$ cat src/rtl/fetch_stage_pkg.sv
`default_nettype none
// ---------------------------------------------------------------------------
// fetch_stage_pkg : shared fetch constants (NOP encoding, reset PC, FSM states)
// Revision: 1.0
// ---------------------------------------------------------------------------
package fetch_stage_pkg;

  localparam logic [31:0] NOP_INST_DEF = 32'h0000_0013;
  localparam logic [31:0] RESET_PC_DEF = 32'h0000_2000;

  localparam logic [1:0] ST_BOOT = 2'd0;
  localparam logic [1:0] ST_REQ  = 2'd1;
  localparam logic [1:0] ST_WAIT = 2'd2;
  localparam logic [1:0] ST_HOLD = 2'd3;

endpackage

`default_nettype wire

$ cat src/rtl/fetch_stage_if.sv
`default_nettype none
// ---------------------------------------------------------------------------
// fetch_stage_if : instruction-memory request/response bus
// Revision: 1.0
// ---------------------------------------------------------------------------
interface fetch_stage_if #(
  parameter int ADDR_W = 32
);

  logic              imem_req_valid;
  logic              imem_req_ready;
  logic [ADDR_W-1:0] imem_addr;
  logic              imem_resp_valid;
  logic [31:0]       imem_resp_data;

  modport master (
    output imem_req_valid,
    output imem_addr,
    input  imem_req_ready,
    input  imem_resp_valid,
    input  imem_resp_data
  );

  modport slave (
    input  imem_req_valid,
    input  imem_addr,
    output imem_req_ready,
    output imem_resp_valid,
    output imem_resp_data
  );

endinterface

`default_nettype wire

$ cat src/rtl/fetch_skid_buffer.sv
`default_nettype none
// ---------------------------------------------------------------------------
// fetch_skid_buffer : one-entry instruction+PC holding buffer
// Revision: 1.0
// ---------------------------------------------------------------------------
module fetch_skid_buffer #(
  parameter int ADDR_W = 32
) (
  input  logic              clk,
  input  logic              rst_n,
  input  logic              load,
  input  logic              drain,
  input  logic              clear,
  input  logic [31:0]       inst_in,
  input  logic [ADDR_W-1:0] pc_in,
  output logic              full,
  output logic [31:0]       inst_out,
  output logic [ADDR_W-1:0] pc_out
);

  always_ff @(posedge clk or negedge rst_n) begin
    if (!rst_n) begin
      full     <= 1'b0;
      inst_out <= '0;
      pc_out   <= '0;
    end else if (clear) begin
      full <= 1'b0;
    end else if (load) begin
      full     <= 1'b1;
      inst_out <= inst_in;
      pc_out   <= pc_in;
    end else if (drain) begin
      full <= 1'b0;
    end
  end

endmodule

`default_nettype wire

$ cat src/rtl/fetch_stage.sv
`default_nettype none
// ---------------------------------------------------------------------------
// fetch_stage : PC, imem handshake and F/X pipeline register of the F-X-W core
// Revision: 1.0
// ---------------------------------------------------------------------------
module fetch_stage
  import fetch_stage_pkg::*;
#(
  parameter int                ADDR_W   = 32,
  parameter logic [ADDR_W-1:0] RESET_PC = ADDR_W'(RESET_PC_DEF),
  parameter logic [31:0]       NOP_INST = NOP_INST_DEF
) (
  input  logic              clk,
  input  logic              rst_n,
  input  logic              pc_delay,
  input  logic              noop,
  input  logic              cwe2,
  input  logic              redirect_valid,
  input  logic [ADDR_W-1:0] redirect_pc,
  fetch_stage_if.master     imem,
  output logic [31:0]       inst_x,
  output logic [ADDR_W-1:0] pc_x,
  output logic              valid_x,
  output logic [6:0]        opcode_x,
  output logic [4:0]        rs1_x,
  output logic [4:0]        rs2_x
);

  localparam logic [ADDR_W-1:0] ALIGN_MASK = ~ADDR_W'(3);
  localparam logic [ADDR_W-1:0] PC_STEP    = ADDR_W'(4);

  logic [1:0]        state, state_nxt;
  logic [ADDR_W-1:0] pc_f, pc_f_nxt;
  logic              stale, stale_nxt;
  logic              x_ready, resp_in_wait, redirect;
  logic              load_x, from_skid, skid_load;
  logic              skid_full;
  logic [31:0]       skid_inst, fetch_inst;
  logic [ADDR_W-1:0] skid_pc, fetch_pc;

  assign x_ready      = cwe2 & ~pc_delay;
  assign resp_in_wait = (state == ST_WAIT) & imem.imem_resp_valid;
  assign redirect     = redirect_valid & (state != ST_BOOT);
  assign from_skid    = (state == ST_HOLD) & skid_full;
  assign fetch_inst   = from_skid ? skid_inst : imem.imem_resp_data;
  assign fetch_pc     = from_skid ? skid_pc : pc_f;

  assign imem.imem_req_valid = (state == ST_REQ);
  assign imem.imem_addr      = pc_f & ALIGN_MASK;

  always_comb begin
    state_nxt = state;
    stale_nxt = stale;
    pc_f_nxt  = pc_f;
    load_x    = 1'b0;
    skid_load = 1'b0;
    case (state)
      ST_BOOT: state_nxt = ST_REQ;
      ST_REQ: begin
        if (imem.imem_req_ready) state_nxt = ST_WAIT;
      end
      ST_WAIT: begin
        if (imem.imem_resp_valid) begin
          state_nxt = ST_REQ;
          if (stale) begin
            stale_nxt = 1'b0;
          end else if (x_ready) begin
            load_x   = 1'b1;
            pc_f_nxt = pc_f + PC_STEP;
          end else begin
            skid_load = 1'b1;
            state_nxt = ST_HOLD;
          end
        end
      end
      default: begin
        if (!skid_full) begin
          state_nxt = ST_REQ;
        end else if (x_ready) begin
          load_x    = 1'b1;
          pc_f_nxt  = pc_f + PC_STEP;
          state_nxt = ST_REQ;
        end
      end
    endcase

    // A response landing in the same cycle as the redirect is the one we were
    // waiting for, so it is simply dropped rather than marked stale.
    if (redirect) begin
      load_x    = 1'b0;
      skid_load = 1'b0;
      pc_f_nxt  = redirect_pc & ALIGN_MASK;
      case (state)
        ST_REQ:  stale_nxt = imem.imem_req_ready;
        ST_WAIT: stale_nxt = ~resp_in_wait;
        default: stale_nxt = 1'b0;
      endcase
      state_nxt = stale_nxt ? ST_WAIT : ST_REQ;
    end
  end

  always_ff @(posedge clk or negedge rst_n) begin
    if (!rst_n) begin
      state <= ST_BOOT;
      pc_f  <= RESET_PC;
      stale <= 1'b0;
    end else begin
      state <= state_nxt;
      pc_f  <= pc_f_nxt;
      stale <= stale_nxt;
    end
  end

  always_ff @(posedge clk or negedge rst_n) begin
    if (!rst_n) begin
      inst_x  <= NOP_INST;
      pc_x    <= '0;
      valid_x <= 1'b0;
    end else if (redirect) begin
      inst_x  <= NOP_INST;
      valid_x <= 1'b0;
    end else if (load_x) begin
      pc_x    <= fetch_pc;
      inst_x  <= noop ? NOP_INST : fetch_inst;
      valid_x <= ~noop;
    end
  end

  fetch_skid_buffer #(
    .ADDR_W (ADDR_W)
  ) u_skid (
    .clk      (clk),
    .rst_n    (rst_n),
    .load     (skid_load),
    .drain    (load_x & from_skid),
    .clear    (redirect),
    .inst_in  (imem.imem_resp_data),
    .pc_in    (pc_f),
    .full     (skid_full),
    .inst_out (skid_inst),
    .pc_out   (skid_pc)
  );

  assign opcode_x = inst_x[6:0];
  assign rs1_x    = inst_x[19:15];
  assign rs2_x    = inst_x[24:20];

endmodule

`default_nettype wire

$ cat src/flat_wrapper.sv
// flat-port wrapper written by rule: the top's interface ports become plain ports
module fetch_stage_flat import fetch_stage_pkg::*;
#(
  parameter int                ADDR_W   = 32,
  parameter logic [ADDR_W-1:0] RESET_PC = ADDR_W'(RESET_PC_DEF),
  parameter logic [31:0]       NOP_INST = NOP_INST_DEF
)
  (clk, rst_n, pc_delay, noop, cwe2, redirect_valid, redirect_pc, inst_x, pc_x, valid_x, opcode_x, rs1_x, rs2_x, imem_imem_req_valid, imem_imem_addr, imem_imem_req_ready, imem_imem_resp_valid, imem_imem_resp_data);
  fetch_stage_if #(.ADDR_W(ADDR_W)) imem_i ();
  input  logic clk;
  input  logic rst_n;
  input  logic pc_delay;
  input  logic noop;
  input  logic cwe2;
  input  logic redirect_valid;
  input  logic [ADDR_W-1:0] redirect_pc;
  output logic [31:0] inst_x;
  output logic [ADDR_W-1:0] pc_x;
  output logic valid_x;
  output logic [6:0] opcode_x;
  output logic [4:0] rs1_x;
  output logic [4:0] rs2_x;
  output wire logic [$bits(imem_i.imem_req_valid)-1:0] imem_imem_req_valid;
  output wire logic [$bits(imem_i.imem_addr)-1:0] imem_imem_addr;
  input wire logic [$bits(imem_i.imem_req_ready)-1:0] imem_imem_req_ready;
  input wire logic [$bits(imem_i.imem_resp_valid)-1:0] imem_imem_resp_valid;
  input wire logic [$bits(imem_i.imem_resp_data)-1:0] imem_imem_resp_data;
  assign imem_imem_req_valid = imem_i.imem_req_valid;
  assign imem_imem_addr = imem_i.imem_addr;
  assign imem_i.imem_req_ready = imem_imem_req_ready;
  assign imem_i.imem_resp_valid = imem_imem_resp_valid;
  assign imem_i.imem_resp_data = imem_imem_resp_data;
  fetch_stage #(.ADDR_W(ADDR_W), .RESET_PC(RESET_PC), .NOP_INST(NOP_INST)) u_core (.clk(clk), .rst_n(rst_n), .pc_delay(pc_delay), .noop(noop), .cwe2(cwe2), .redirect_valid(redirect_valid), .redirect_pc(redirect_pc), .imem(imem_i), .inst_x(inst_x), .pc_x(pc_x), .valid_x(valid_x), .opcode_x(opcode_x), .rs1_x(rs1_x), .rs2_x(rs2_x));
endmodule
$ cat config.mk
export PLATFORM = ihp-sg13g2
export DESIGN_NAME = fetch_stage_flat
export DESIGN_NICKNAME = d
export VERILOG_FILES = /design/src/rtl/fetch_stage_pkg.sv /design/src/rtl/fetch_stage_if.sv /design/src/rtl/fetch_skid_buffer.sv /design/src/rtl/fetch_stage.sv /design/src/flat_wrapper.sv
export SDC_FILE = /design/constraint.sdc
export NUM_CORES = 1
export LEC_CHECK = 0
export BUFFER_PORTS_ARGS = -buffer_cell sg13g2_buf_2
export CAP_MARGIN = 40
export CORE_ASPECT_RATIO = 1.5
export CORE_MARGIN = 20
export CORE_UTILIZATION = 55
export CTS_CLUSTER_DIAMETER = 200
export CTS_CLUSTER_SIZE = 5
export DETAILED_ROUTE_END_ITERATION = 8
export PLACE_DENSITY_LB_ADDON = 0.25
export SKIP_LAST_GASP = 1
export SYNTH_ARGS = -nofsm -noshare
export SYNTH_HDL_FRONTEND = slang
export SYNTH_SLANG_ARGS = --single-unit
$ cat constraint.sdc
create_clock -name clk -period 1.5 [get_ports clk]
set_input_delay 0.15 -clock clk [delete_from_list [all_inputs] [get_ports clk]]
set_output_delay 0.15 -clock clk [all_outputs]
set_load 0.005 [all_outputs]
==> results of run 1 <==
==> metrics by stage <==
stage           util  worst slack (ns)  TNS [ns]  hold WS, ns  std cells
6_report       0.732             0.130         0       0.0429       1100
5_1_grt        0.732            0.0159         0       0.0417       1100
2_1_floorplan      -             0.333         0        0.246        772
3_5_place_dp   0.630           -0.0555   -0.0951        0.277        986
4_1_cts        0.731            0.0633         0       0.0293       1100
3_3_place_gp   0.630             0.152         0        0.272        984
==> logic make-up after synthesis <==
logic type	after synthesis	synth area share
simple gates	263	0.168
compound gates	166	0.108
flops	159	0.551
buf+inv	96	0.0703
mux	63	0.0808
xor+xnor	21	0.0216
other cells	1	0.000513
==> per-layer routing <==
| layer | wire length, um | share of wire | vias up |
|---|---|---|---|
| Metal1 | - | - | 3393 |
| Metal2 | 17600 | 0.55 | 3178 |
| Metal3 | 13400 | 0.42 | 189 |
| Metal4 | 1090 | 0.034 | 2 |
| Metal5 | 31 | 0.00097 | - |
==> tightest hold or removal path: stages <==
cell     delay [ns]
buf_2          0.07
nor2_1         0.05
a21oi_1        0.07
==> final cells by class <==
| type | instances | area (um2) | area share |
|---|---|---|---|
| clock buffers | 49 | 1500 | 0.0817 |
| repair buffers | 365 | 3680 | 0.200 |
| clock inverters | 1 | 5.44 | 0.000296 |
| multi-input cells | 513 | 5350 | 0.291 |
| flip-flops and latches | 159 | 7790 | 0.423 |
| inverters | 9 | 52.6 | 0.00286 |
| tie cells | 4 | 29.0 | 0.00158 |
==> flip-flops by register name, indices dropped and copies added (netlist names) <==
signal                  cells
u_core.pc_f                30
u_core.state                2
u_core.stale                1
u_core.inst_x              32
u_core.u_skid.pc_out       30
u_core.u_skid.full          1
u_core.u_skid.inst_out     32
u_core.valid_x              1
u_core.pc_x                30
==> cell usage after synthesis (all sizes together) <==
| cell | count |
|---|---|
| tielo | 1 |
| inv | 9 |
| nor3 | 3 |
| o21ai | 66 |
| nand4 | 17 |
| or4 | 8 |
| a22oi | 1 |
| nor2 | 41 |
| nand2b | 6 |
| mux2 | 63 |
| nand2 | 69 |
| and2 | 76 |
| nor2b | 2 |
| and4 | 5 |
| a21oi | 98 |
| nand3 | 15 |
| buf | 87 |
| and3 | 6 |
| xor2 | 12 |
| nand3b | 6 |
| a21o | 1 |
| or2 | 3 |
| nor4 | 6 |
| xnor2 | 9 |
| dfrbpq | 159 |
==> power breakdown <==
group / internal, mW / switching, mW
Clock: 3.16 / 1.41
Combinational: 1.24 / 1.14
Sequential: 7.44 / 0.567
==> cells in the final DEF (no fill, tap or decap), types with 5 or more instances in the layout <==
| master | synthesis | final |
|---|---|---|
| a21oi_1 | 96 | 96 |
| nand3b_1 | 6 | 6 |
| and4_1 | 5 | 5 |
| buf_16 | 0 | 16 |
| buf_2 | 15 | 196 |
| nand2_1 | 68 | 68 |
| o21ai_1 | 66 | 66 |
| nor4_1 | 5 | 5 |
| dfrbpq_1 | 159 | 159 |
| dlygate4sd3_1 | 0 | 63 |
| and3_1 | 5 | 5 |
| nor2_1 | 40 | 40 |
| inv_1 | 7 | 8 |
| buf_8 | 12 | 38 |
| nand3_1 | 15 | 15 |
| xor2_1 | 12 | 12 |
| xnor2_1 | 9 | 9 |
| mux2_1 | 63 | 63 |
| or4_1 | 8 | 8 |
| nand4_1 | 17 | 17 |
| and2_1 | 76 | 76 |
| buf_1 | 48 | 98 |
==> final timing paths <==
check                                      from                         to  slack, ns  cells after the start
max reg2reg                     u_core.state[1]            u_core.pc_x[14]       0.13                      9
max in group asynchronous                 rst_n  u_core.u_skid.inst_out[5]       0.91                      3
min                        imem_imem_resp_valid            u_core.state[0]       0.04                      3
max                             u_core.state[1]            u_core.pc_x[14]       0.13                      9
min reg2reg                    u_core.inst_x[1]           u_core.inst_x[1]       0.28                      2
min in group asynchronous                 rst_n            u_core.pc_f[31]       0.15                      2
==> timing repair <==
item,in CTS,in global routing
hold buffers,63,0
resized for setup,0,4
hold endpoints to repair,81,0
setup buffers,1,0
pin swaps,1,0
endpoints found under the setup margin,3,7
==> impl_metrics.ini, run 1 <==
[global_route]
grt_util_metal4 = 0.00102
gr-total-overflow = 0
grt_max_degree = 17
metal3_usage = 0.155
grt_use_total = 0.108
grt.busiest_layer = Metal2
grt_pass1_vias = 6946
grt_pass1_wl_um = 49100
grt_use_metal2 = 0.291
antenna_found_initial = 0

[critical_path]
critical_path_class = register to register
required_ns = 1.74
cp_cell_sequence = nand3b_1 -> nor3_2 -> buf_8 -> buf_8 -> buf_1 -> buf_2 -> buf_1 -> nor2_1 -> a21oi_1
critical_path_buf_inv_count = 5
endpoint_kind = register
slowest_delay_ns = 0.25
cp-start-kind = register
cp_slowest_cell = dfrbpq_1
cp.arrival_ns = 1.61
path_max_fanout = 8
critical_path.top_delay_family = buffers and inverters

[place]
numPortBuffers = 180
placed_area_um2 = 15900
dpl.hpwl_um = 23000
gp_routability_congestion = 0.544

[timing]
hold_viol_final = 0
slew_viol_final = 0
max-slew-margin-rel = 0.813
fin_crit_ns = 1.37
setup_viol_count_final = 0
fin_crit_sh = 0.914
rsz0062_at_grt = no
fin_skew_ns = 0.00808
fmax_mhz = 730
worstMarginPinSlew_ns = 0.468
drv_fanout = 1

[cells_and_area]
fin_area_um2 = 18400
syn_to_final_growth_pct = 30.2
layout.nets = 1173
drive_gt1_frac = 0.241
num_antenna_cells = 0
nFillCells = 1008

[detailed_routing]
drt_first_pass_iters = 4
wirelength_um = 32100
drtIter0Drc = 290
dr_total_vias = 6762
routedWlPerCell_um = 29.2
drc_errors = 0
antenna_left = 0
vias_per_cell = 6.15

[yosys]
synth-seq-cells = 159
ys_types = 37
synth_top_area_frac = 0.551
yosysSeqAreaShare = 0.551
synth.area.top_cells = dfrbpq_1 55%, mux2_1 8.1%, a21oi_1 6.2%
postSynthCellCount = 769
synth_top_area_cell = dfrbpq_1
synth.avg_cell_area_um2 = 18.4
ys.warnings.count = 1
syn_area_um2 = 14100

[die]
ios = 187
taps = 0
floorplan.initialDensity = 0.562
dieArea_um2 = 40400
die_x_um = 171
die_h_um = 236
core_um2 = 25200
row_count = 51

[flow_run]
drv_cap = 0

[cts]
clockRootBuffer = buf_8
numCtsBuffers = 49
cts_max_level = 5
cts.sinks = 159
cts.path.max_buffers = 3
clock_latency_ns = 0.37
clk_pin_slew_worst_paths_ns = 0.03
cts_tree = done

[hold_path]
min_path_type = input pin to register

[pwr]
power.total_mw = 15.0
p_leak_nw = 592
power.density_nw_per_um2 = 813
vdd_drop_max_uv = 15600

[status]
run_status = finished, violations left
failed_checks = fanout limit
Note: power is estimated with default switching activity, not from simulation.
==> inputs of run 2 (changes only) <==
MAX_ROUTING_LAYER = Metal4   (was unset)
==> run 2 against run 1 <==
The run still ends with fanout limit unresolved; worst setup slack lost 0.027 ns; maximum frequency down 2.0%; cell count unchanged; global-route usage rose by 4.2 points; sequential share of layout area unchanged; register-to-register slack got worse by 0.03 ns; first-iteration DRC count rose by 5.9%; non-clock buffer count did not move; clock power hardly changed; clock skew barely moved; die area stayed put; final area unchanged; critical endpoint unchanged; largest cell class unchanged.
==> impl_metrics.ini, run 2 (same netlist as run 1, synthesis figures left out) <==
[status]
run_status = finished, violations left
failed_checks = fanout limit

[detailed_routing]
drc_errors = 0
wl_metal3_um = 13600
wl_metal2_um = 17600
antenna_left = 0
drtIter0Drc = 307
wirelength_um = 32200
metal4WireLength_um = 976
vias_per_cell = 6.14
routedWlPerCell_um = 29.3
drt_first_pass_iters = 4
dr_total_vias = 6757

[pwr]
seq_power_share = 0.535
vdd_drop_max_uv = 15500
clkPwrFrac = 0.305
power.density_nw_per_um2 = 814
combPwrFrac = 0.160
internal-power_mw = 11.8
p_sw_frac = 0.209
p_leak_nw = 592
p_sw_mw = 3.14
power.total_mw = 15.0

[global_route]
grt.busiest_layer = Metal2
grt_max_degree = 17
grt_pass1_vias = 6965
gr-total-overflow = 0
grt_use_total = 0.150
grt_pass1_wl_um = 49400
antenna_found_initial = 0
metal3_usage = 0.154
grt_use_metal2 = 0.292
grt_util_metal4 = 0.00102

[critical_path]
cp.arrival_ns = 1.64
slowest_delay_ns = 0.26
required_ns = 1.74
path_max_fanout = 8
cp_cell_sequence = nand3b_1 -> nor3_2 -> buf_8 -> buf_8 -> buf_1 -> buf_2 -> buf_1 -> nor2_1 -> a21oi_1
cp_slowest_cell = dfrbpq_1
critical_path_class = register to register
endpoint_kind = register
critical_path_buf_inv_count = 5
critical_path.top_delay_family = buffers and inverters
cp-start-kind = register

[cts]
clk_pin_slew_worst_paths_ns = 0.03
cts.path.max_buffers = 3
cts_max_level = 5
numCtsBuffers = 49
clockRootBuffer = buf_8
clock_latency_ns = 0.37
cts_tree = done
cts.sinks = 159

[cells_and_area]
final_common_cell = buf_2
drive_gt1_frac = 0.241
top_regs = u_core.inst_x (32), u_core.u_skid.inst_out (32)
syn_to_final_growth_pct = 30.2
fin_cells = 1100
layout.nets = 1173
final_cell_mix = 196 x buf_2, 159 x dfrbpq_1, 98 x buf_1
num_antenna_cells = 0

[timing]
max-slew-margin-rel = 0.813
hold_ws_ns = 0.0455
worstMarginPinSlew_ns = 0.468
setup_viol_count_final = 0
fmax_mhz = 715
hold_viol_final = 0
rsz0062_at_grt = no
slew_viol_final = 0
fin_skew_ns = 0.00801
fin_crit_sh = 0.932
drv_fanout = 1
fin_crit_ns = 1.40

[die]
taps = 0
core_um2 = 25200
row_count = 51
floorplan.initialDensity = 0.562
ios = 187
die_x_um = 171
die_h_um = 236
dieArea_um2 = 40400

[flow_run]
drv_cap = 0

[place]
gp_routability_congestion = 0.680
numPortBuffers = 180
dpl.hpwl_um = 23000
place_inst = 986

[hold_path]
min_path_type = input pin to register
run 2: worst min-delay path: cells and delay by family:
kind | cells | cell delay, ns
compound gates | 1 | 0.07
buf+inv | 1 | 0.07
simple gates | 1 | 0.05
run 2: cell type report:
class | count | area (um2)
multi-input cells | 513 | 5350
inverters | 9 | 52.6
flip-flops and latches | 159 | 7790
fillers | 1008 | 6760
repair buffers | 365 | 3680
clock buffers | 49 | 1500
clock inverters | 1 | 5.44
tie cells | 4 | 29.0
run 2: routing by layer:
layer	share of wire	vias to the layer above
Metal5	0	-
Metal4	0.030	0
Metal2	0.55	3189
Metal1	-	3392
Metal3	0.42	176
run 2: repair_timing:
action | CTS | global route
hold buffers | 63 | 0
pin swaps | 1 | 0
hold endpoints to repair | 81 | 0
gates cloned | 0 | 0
setup buffers | 1 | 0
resized for setup | 0 | 4
setup endpoints to repair | 3 | 7
run 2: final timing paths:
kind | cells past startpoint | end | from | slack [ns]
setup / recovery | 9 | u_core.pc_x[14] | u_core.state[1] | 0.10
hold / removal | 3 | u_core.state[0] | imem_imem_resp_valid | 0.05
setup reg to reg | 9 | u_core.pc_x[14] | u_core.state[1] | 0.10
hold reg to reg | 2 | u_core.inst_x[1] | u_core.inst_x[1] | 0.28
max in group asynchronous | 3 | u_core.u_skid.inst_out[5] | rst_n | 0.90
min in group asynchronous | 2 | u_core.pc_f[31] | rst_n | 0.15
run 2: power groups by stage:
stage / clock network, mW / logic (mW) / registers, mW
finish: 4.58 / 2.39 / 8.01
global route: 4.80 / 2.64 / 8.12
CTS: 4.59 / 2.38 / 8.01
detailed placement: 0 / 2.26 / 8.05
global placement: 0 / 2.18 / 7.99
floorplan: 0 / 1.42 / 7.89
run 2: stage by stage:
stage | utilization | cell area, um2 | worst slack [ns] | TNS [ns]
6_report | 0.732 | 18400 | 0.102 | 0
5_1_grt | 0.732 | 18400 | 0.0178 | 0
4_1_cts | 0.731 | 18400 | 0.0633 | 0
3_5_place_dp | 0.630 | 15900 | -0.0555 | -0.0951
3_3_place_gp | 0.630 | 15800 | 0.152 | 0
2_1_floorplan | - | 14200 | 0.333 | 0
==> inputs of run 3 (changes only) <==
SYNTH_HIERARCHICAL = 1   (was unset)
==> run 3 against run 2 <==
The run still ends with fanout limit unresolved; sequential power up 2%; clock power up 0.9%; clock skew down 0.0018 ns; final area up 1.8%; worst setup slack worse by 0.026 ns; synthesized cell count down 12%; non-clock buffer count down 11.
==> impl_metrics.ini, run 3 <==
[status]
run_status = finished, violations left
failed_checks = fanout limit

[cells_and_area]
drive_gt1_frac = 0.272
nFillCells = 976
layout.nets = 1081
num_antenna_cells = 0
multiInputGateArea_um2 = 5300
syn_to_final_growth_pct = 29.2
final_cell_mix = 201 x buf_2, 163 x dfrbpq_1, 153 x mux2_1
final_common_cell = buf_2
finish.utilization = 0.737
regArea_um2 = 7990

[timing]
fin_skew_ns = 0.00626
rsz0062_at_grt = no
hold_viol_final = 0
tns_ns = 0
max-slew-margin-rel = 0.890
fin_crit_ns = 1.42
hold_ws_ns = 0.0252
fmax_mhz = 702
fin_crit_sh = 0.949
worstMarginPinSlew_ns = 0.276
drv_fanout = 1
setup_viol_count_final = 0
slew_viol_final = 0

[pwr]
vdd_drop_max_uv = 6350
seq_power_share = 0.539
power.density_nw_per_um2 = 809
power.total_mw = 15.2
p_sw_mw = 3.09
clkPwrFrac = 0.305
p_leak_nw = 600
combPwrFrac = 0.157
internal-power_mw = 12.1
p_sw_frac = 0.204

[yosys]
ys_types = 34
synth-seq-cells = 163
ys_top_cells_by_count = 163 x dfrbpq_1, 153 x mux2_1, 46 x inv_1
synth_top_area_cell = dfrbpq_1
synth_ff_type = dfrbpq_1
synth.avg_cell_area_um2 = 21.5
synth_top_area_frac = 0.551
synth.area.top_cells = dfrbpq_1 55%, mux2_1 19%, a22oi_1 2.7%
yosys.cell_count.top_type = dfrbpq_1
yosysSeqAreaShare = 0.551
ys.warnings.count = 5
syn_area_um2 = 14500
postSynthCellCount = 674

[detailed_routing]
routedWlPerCell_um = 31.8
wirelength_um = 32100
vias_per_cell = 6.29
drtIter0Drc = 352
drt_first_pass_iters = 5
antenna_left = 0
drc_errors = 0
dr_total_vias = 6350

[global_route]
grt_pass1_vias = 6768
grt_pass1_wl_um = 49200
antenna_found_initial = 0
gr-total-overflow = 0
grt_use_total = 0.143
grt_max_degree = 17

[critical_path]
required_ns = 1.75
endpoint_kind = register
critical_path_class = register to register
reg2reg_depth = 8
r2r_setup_slack_ns = 0.08
reg2reg_to = u_core/u_skid/inst_out[3]
r2r-start = u_core/state[1]
path_max_fanout = 8
cp.arrival_ns = 1.67
cp-start-kind = register

[hold_path]
whs_endpoint = u_core/pc_f[20]
hold_depth = 3
min_path_type = input pin to register
hold_start = redirect_pc[20]

[cts]
clockRootBuffer = buf_8
cts.path.max_buffers = 3
clock_latency_ns = 0.37
cts_max_level = 5
numCtsBuffers = 49
cts_tree = done
cts.sinks = 163
clk_pin_slew_worst_paths_ns = 0.03

[place]
numPortBuffers = 182
dpl.hpwl_um = 22900
gp_routability_congestion = 0.686

[die]
dieArea_um2 = 41200
floorplan.initialDensity = 0.570
core_um2 = 25400
die_x_um = 173
taps = 0
die_h_um = 239
row_count = 51
ios = 187

[flow_run]
drv_cap = 0
-- run 3: cell types whose count changed after synthesis, moves of 10 or more --
cell     change
a21oi_1     -91
a22oi_1     +35
xnor2_1     +12
and2_1      -71
inv_1       +39
o21ai_1     -30
mux2_1      +90
nand2_1     -32
nor2_1      -32
buf_1       -10
-- run 3: per-stage QoR --
stage               worst slack (ns)  instances  cell area (um2)
finish                        0.0765       1010            18700
floorplan                      0.249        677            14500
detailed placement            0.0498        894            16200
global placement               0.114        894            16200
CTS                           0.0538       1008            18700
global route                  0.0135       1010            18700
-- run 3: cells by family after synthesis --
logic type	after synthesis	share of synthesized area
AO/OA/AOI/OAI	81	0.0561
flip-flops	163	0.551
multiplexers	153	0.191
other	1	0.000500
buffers and inverters	120	0.0833
XOR/XNOR	26	0.0260
AND/OR/NAND/NOR	130	0.0920
-- run 3: timing repair --
action	CTS	global route
gates resized for setup	0	1
hold buffers	62	0
setup buffers	0	2
endpoints found under the hold margin	62	0
endpoints found under the setup margin	0	11
-- run 3: per-layer routing --
metal	global-route usage	vias up	wire length, um
Metal3	0.155	175	13700
Metal2	0.269	3039	17300
Metal1	-	3136	-
Metal4	0.00288	0	1020
Metal5	-	-	0
-- run 3: final cells by class --
type,count,share of cell area
sequential,163,0.426
timing repair buffer,354,0.195
clock inverter,3,0.000871
multi-input combinational,390,0.283
inverter,47,0.0137
clock buffer,49,0.0803
tie,4,0.00155
-- run 3: how the worst max path moves through the flow --
stage,start,depth (start not counted),endpoint,slack [ns]
after floorplan,u_core/state[1],10,u_core/u_skid/pc_out[15],0.25
after global placement,u_core/state[1],7,u_core/u_skid/inst_out[3],0.11
after detailed placement,u_core/state[1],7,u_core/u_skid/inst_out[2],0.05
after CTS,u_core/state[1],7,u_core/u_skid/inst_out[3],0.05
after global routing,u_core/state[0],7,u_core/pc_f[16],0.01
final,u_core/state[1],8,u_core/u_skid/inst_out[3],0.08
-- run 3: critical path, stage by stage, from the launching register on --
cell and delay [ns]:
dfrbpq_1 0.25, inv_1 0.07, nor2_1 0.11, nand3_1 0.13
nor2_1 0.11, nor2b_2 0.17, buf_2 0.12, buf_2 0.16
mux2_1 0.19
-- run 3: power groups by stage --
stage	combinational (mW)	sequential (mW)	clock [mW]
global placement	2.19	8.16	0
detailed placement	2.26	8.21	0
floorplan	1.38	8.05	0
global route	2.61	8.28	4.85
CTS	2.38	8.17	4.65
finish	2.38	8.17	4.62
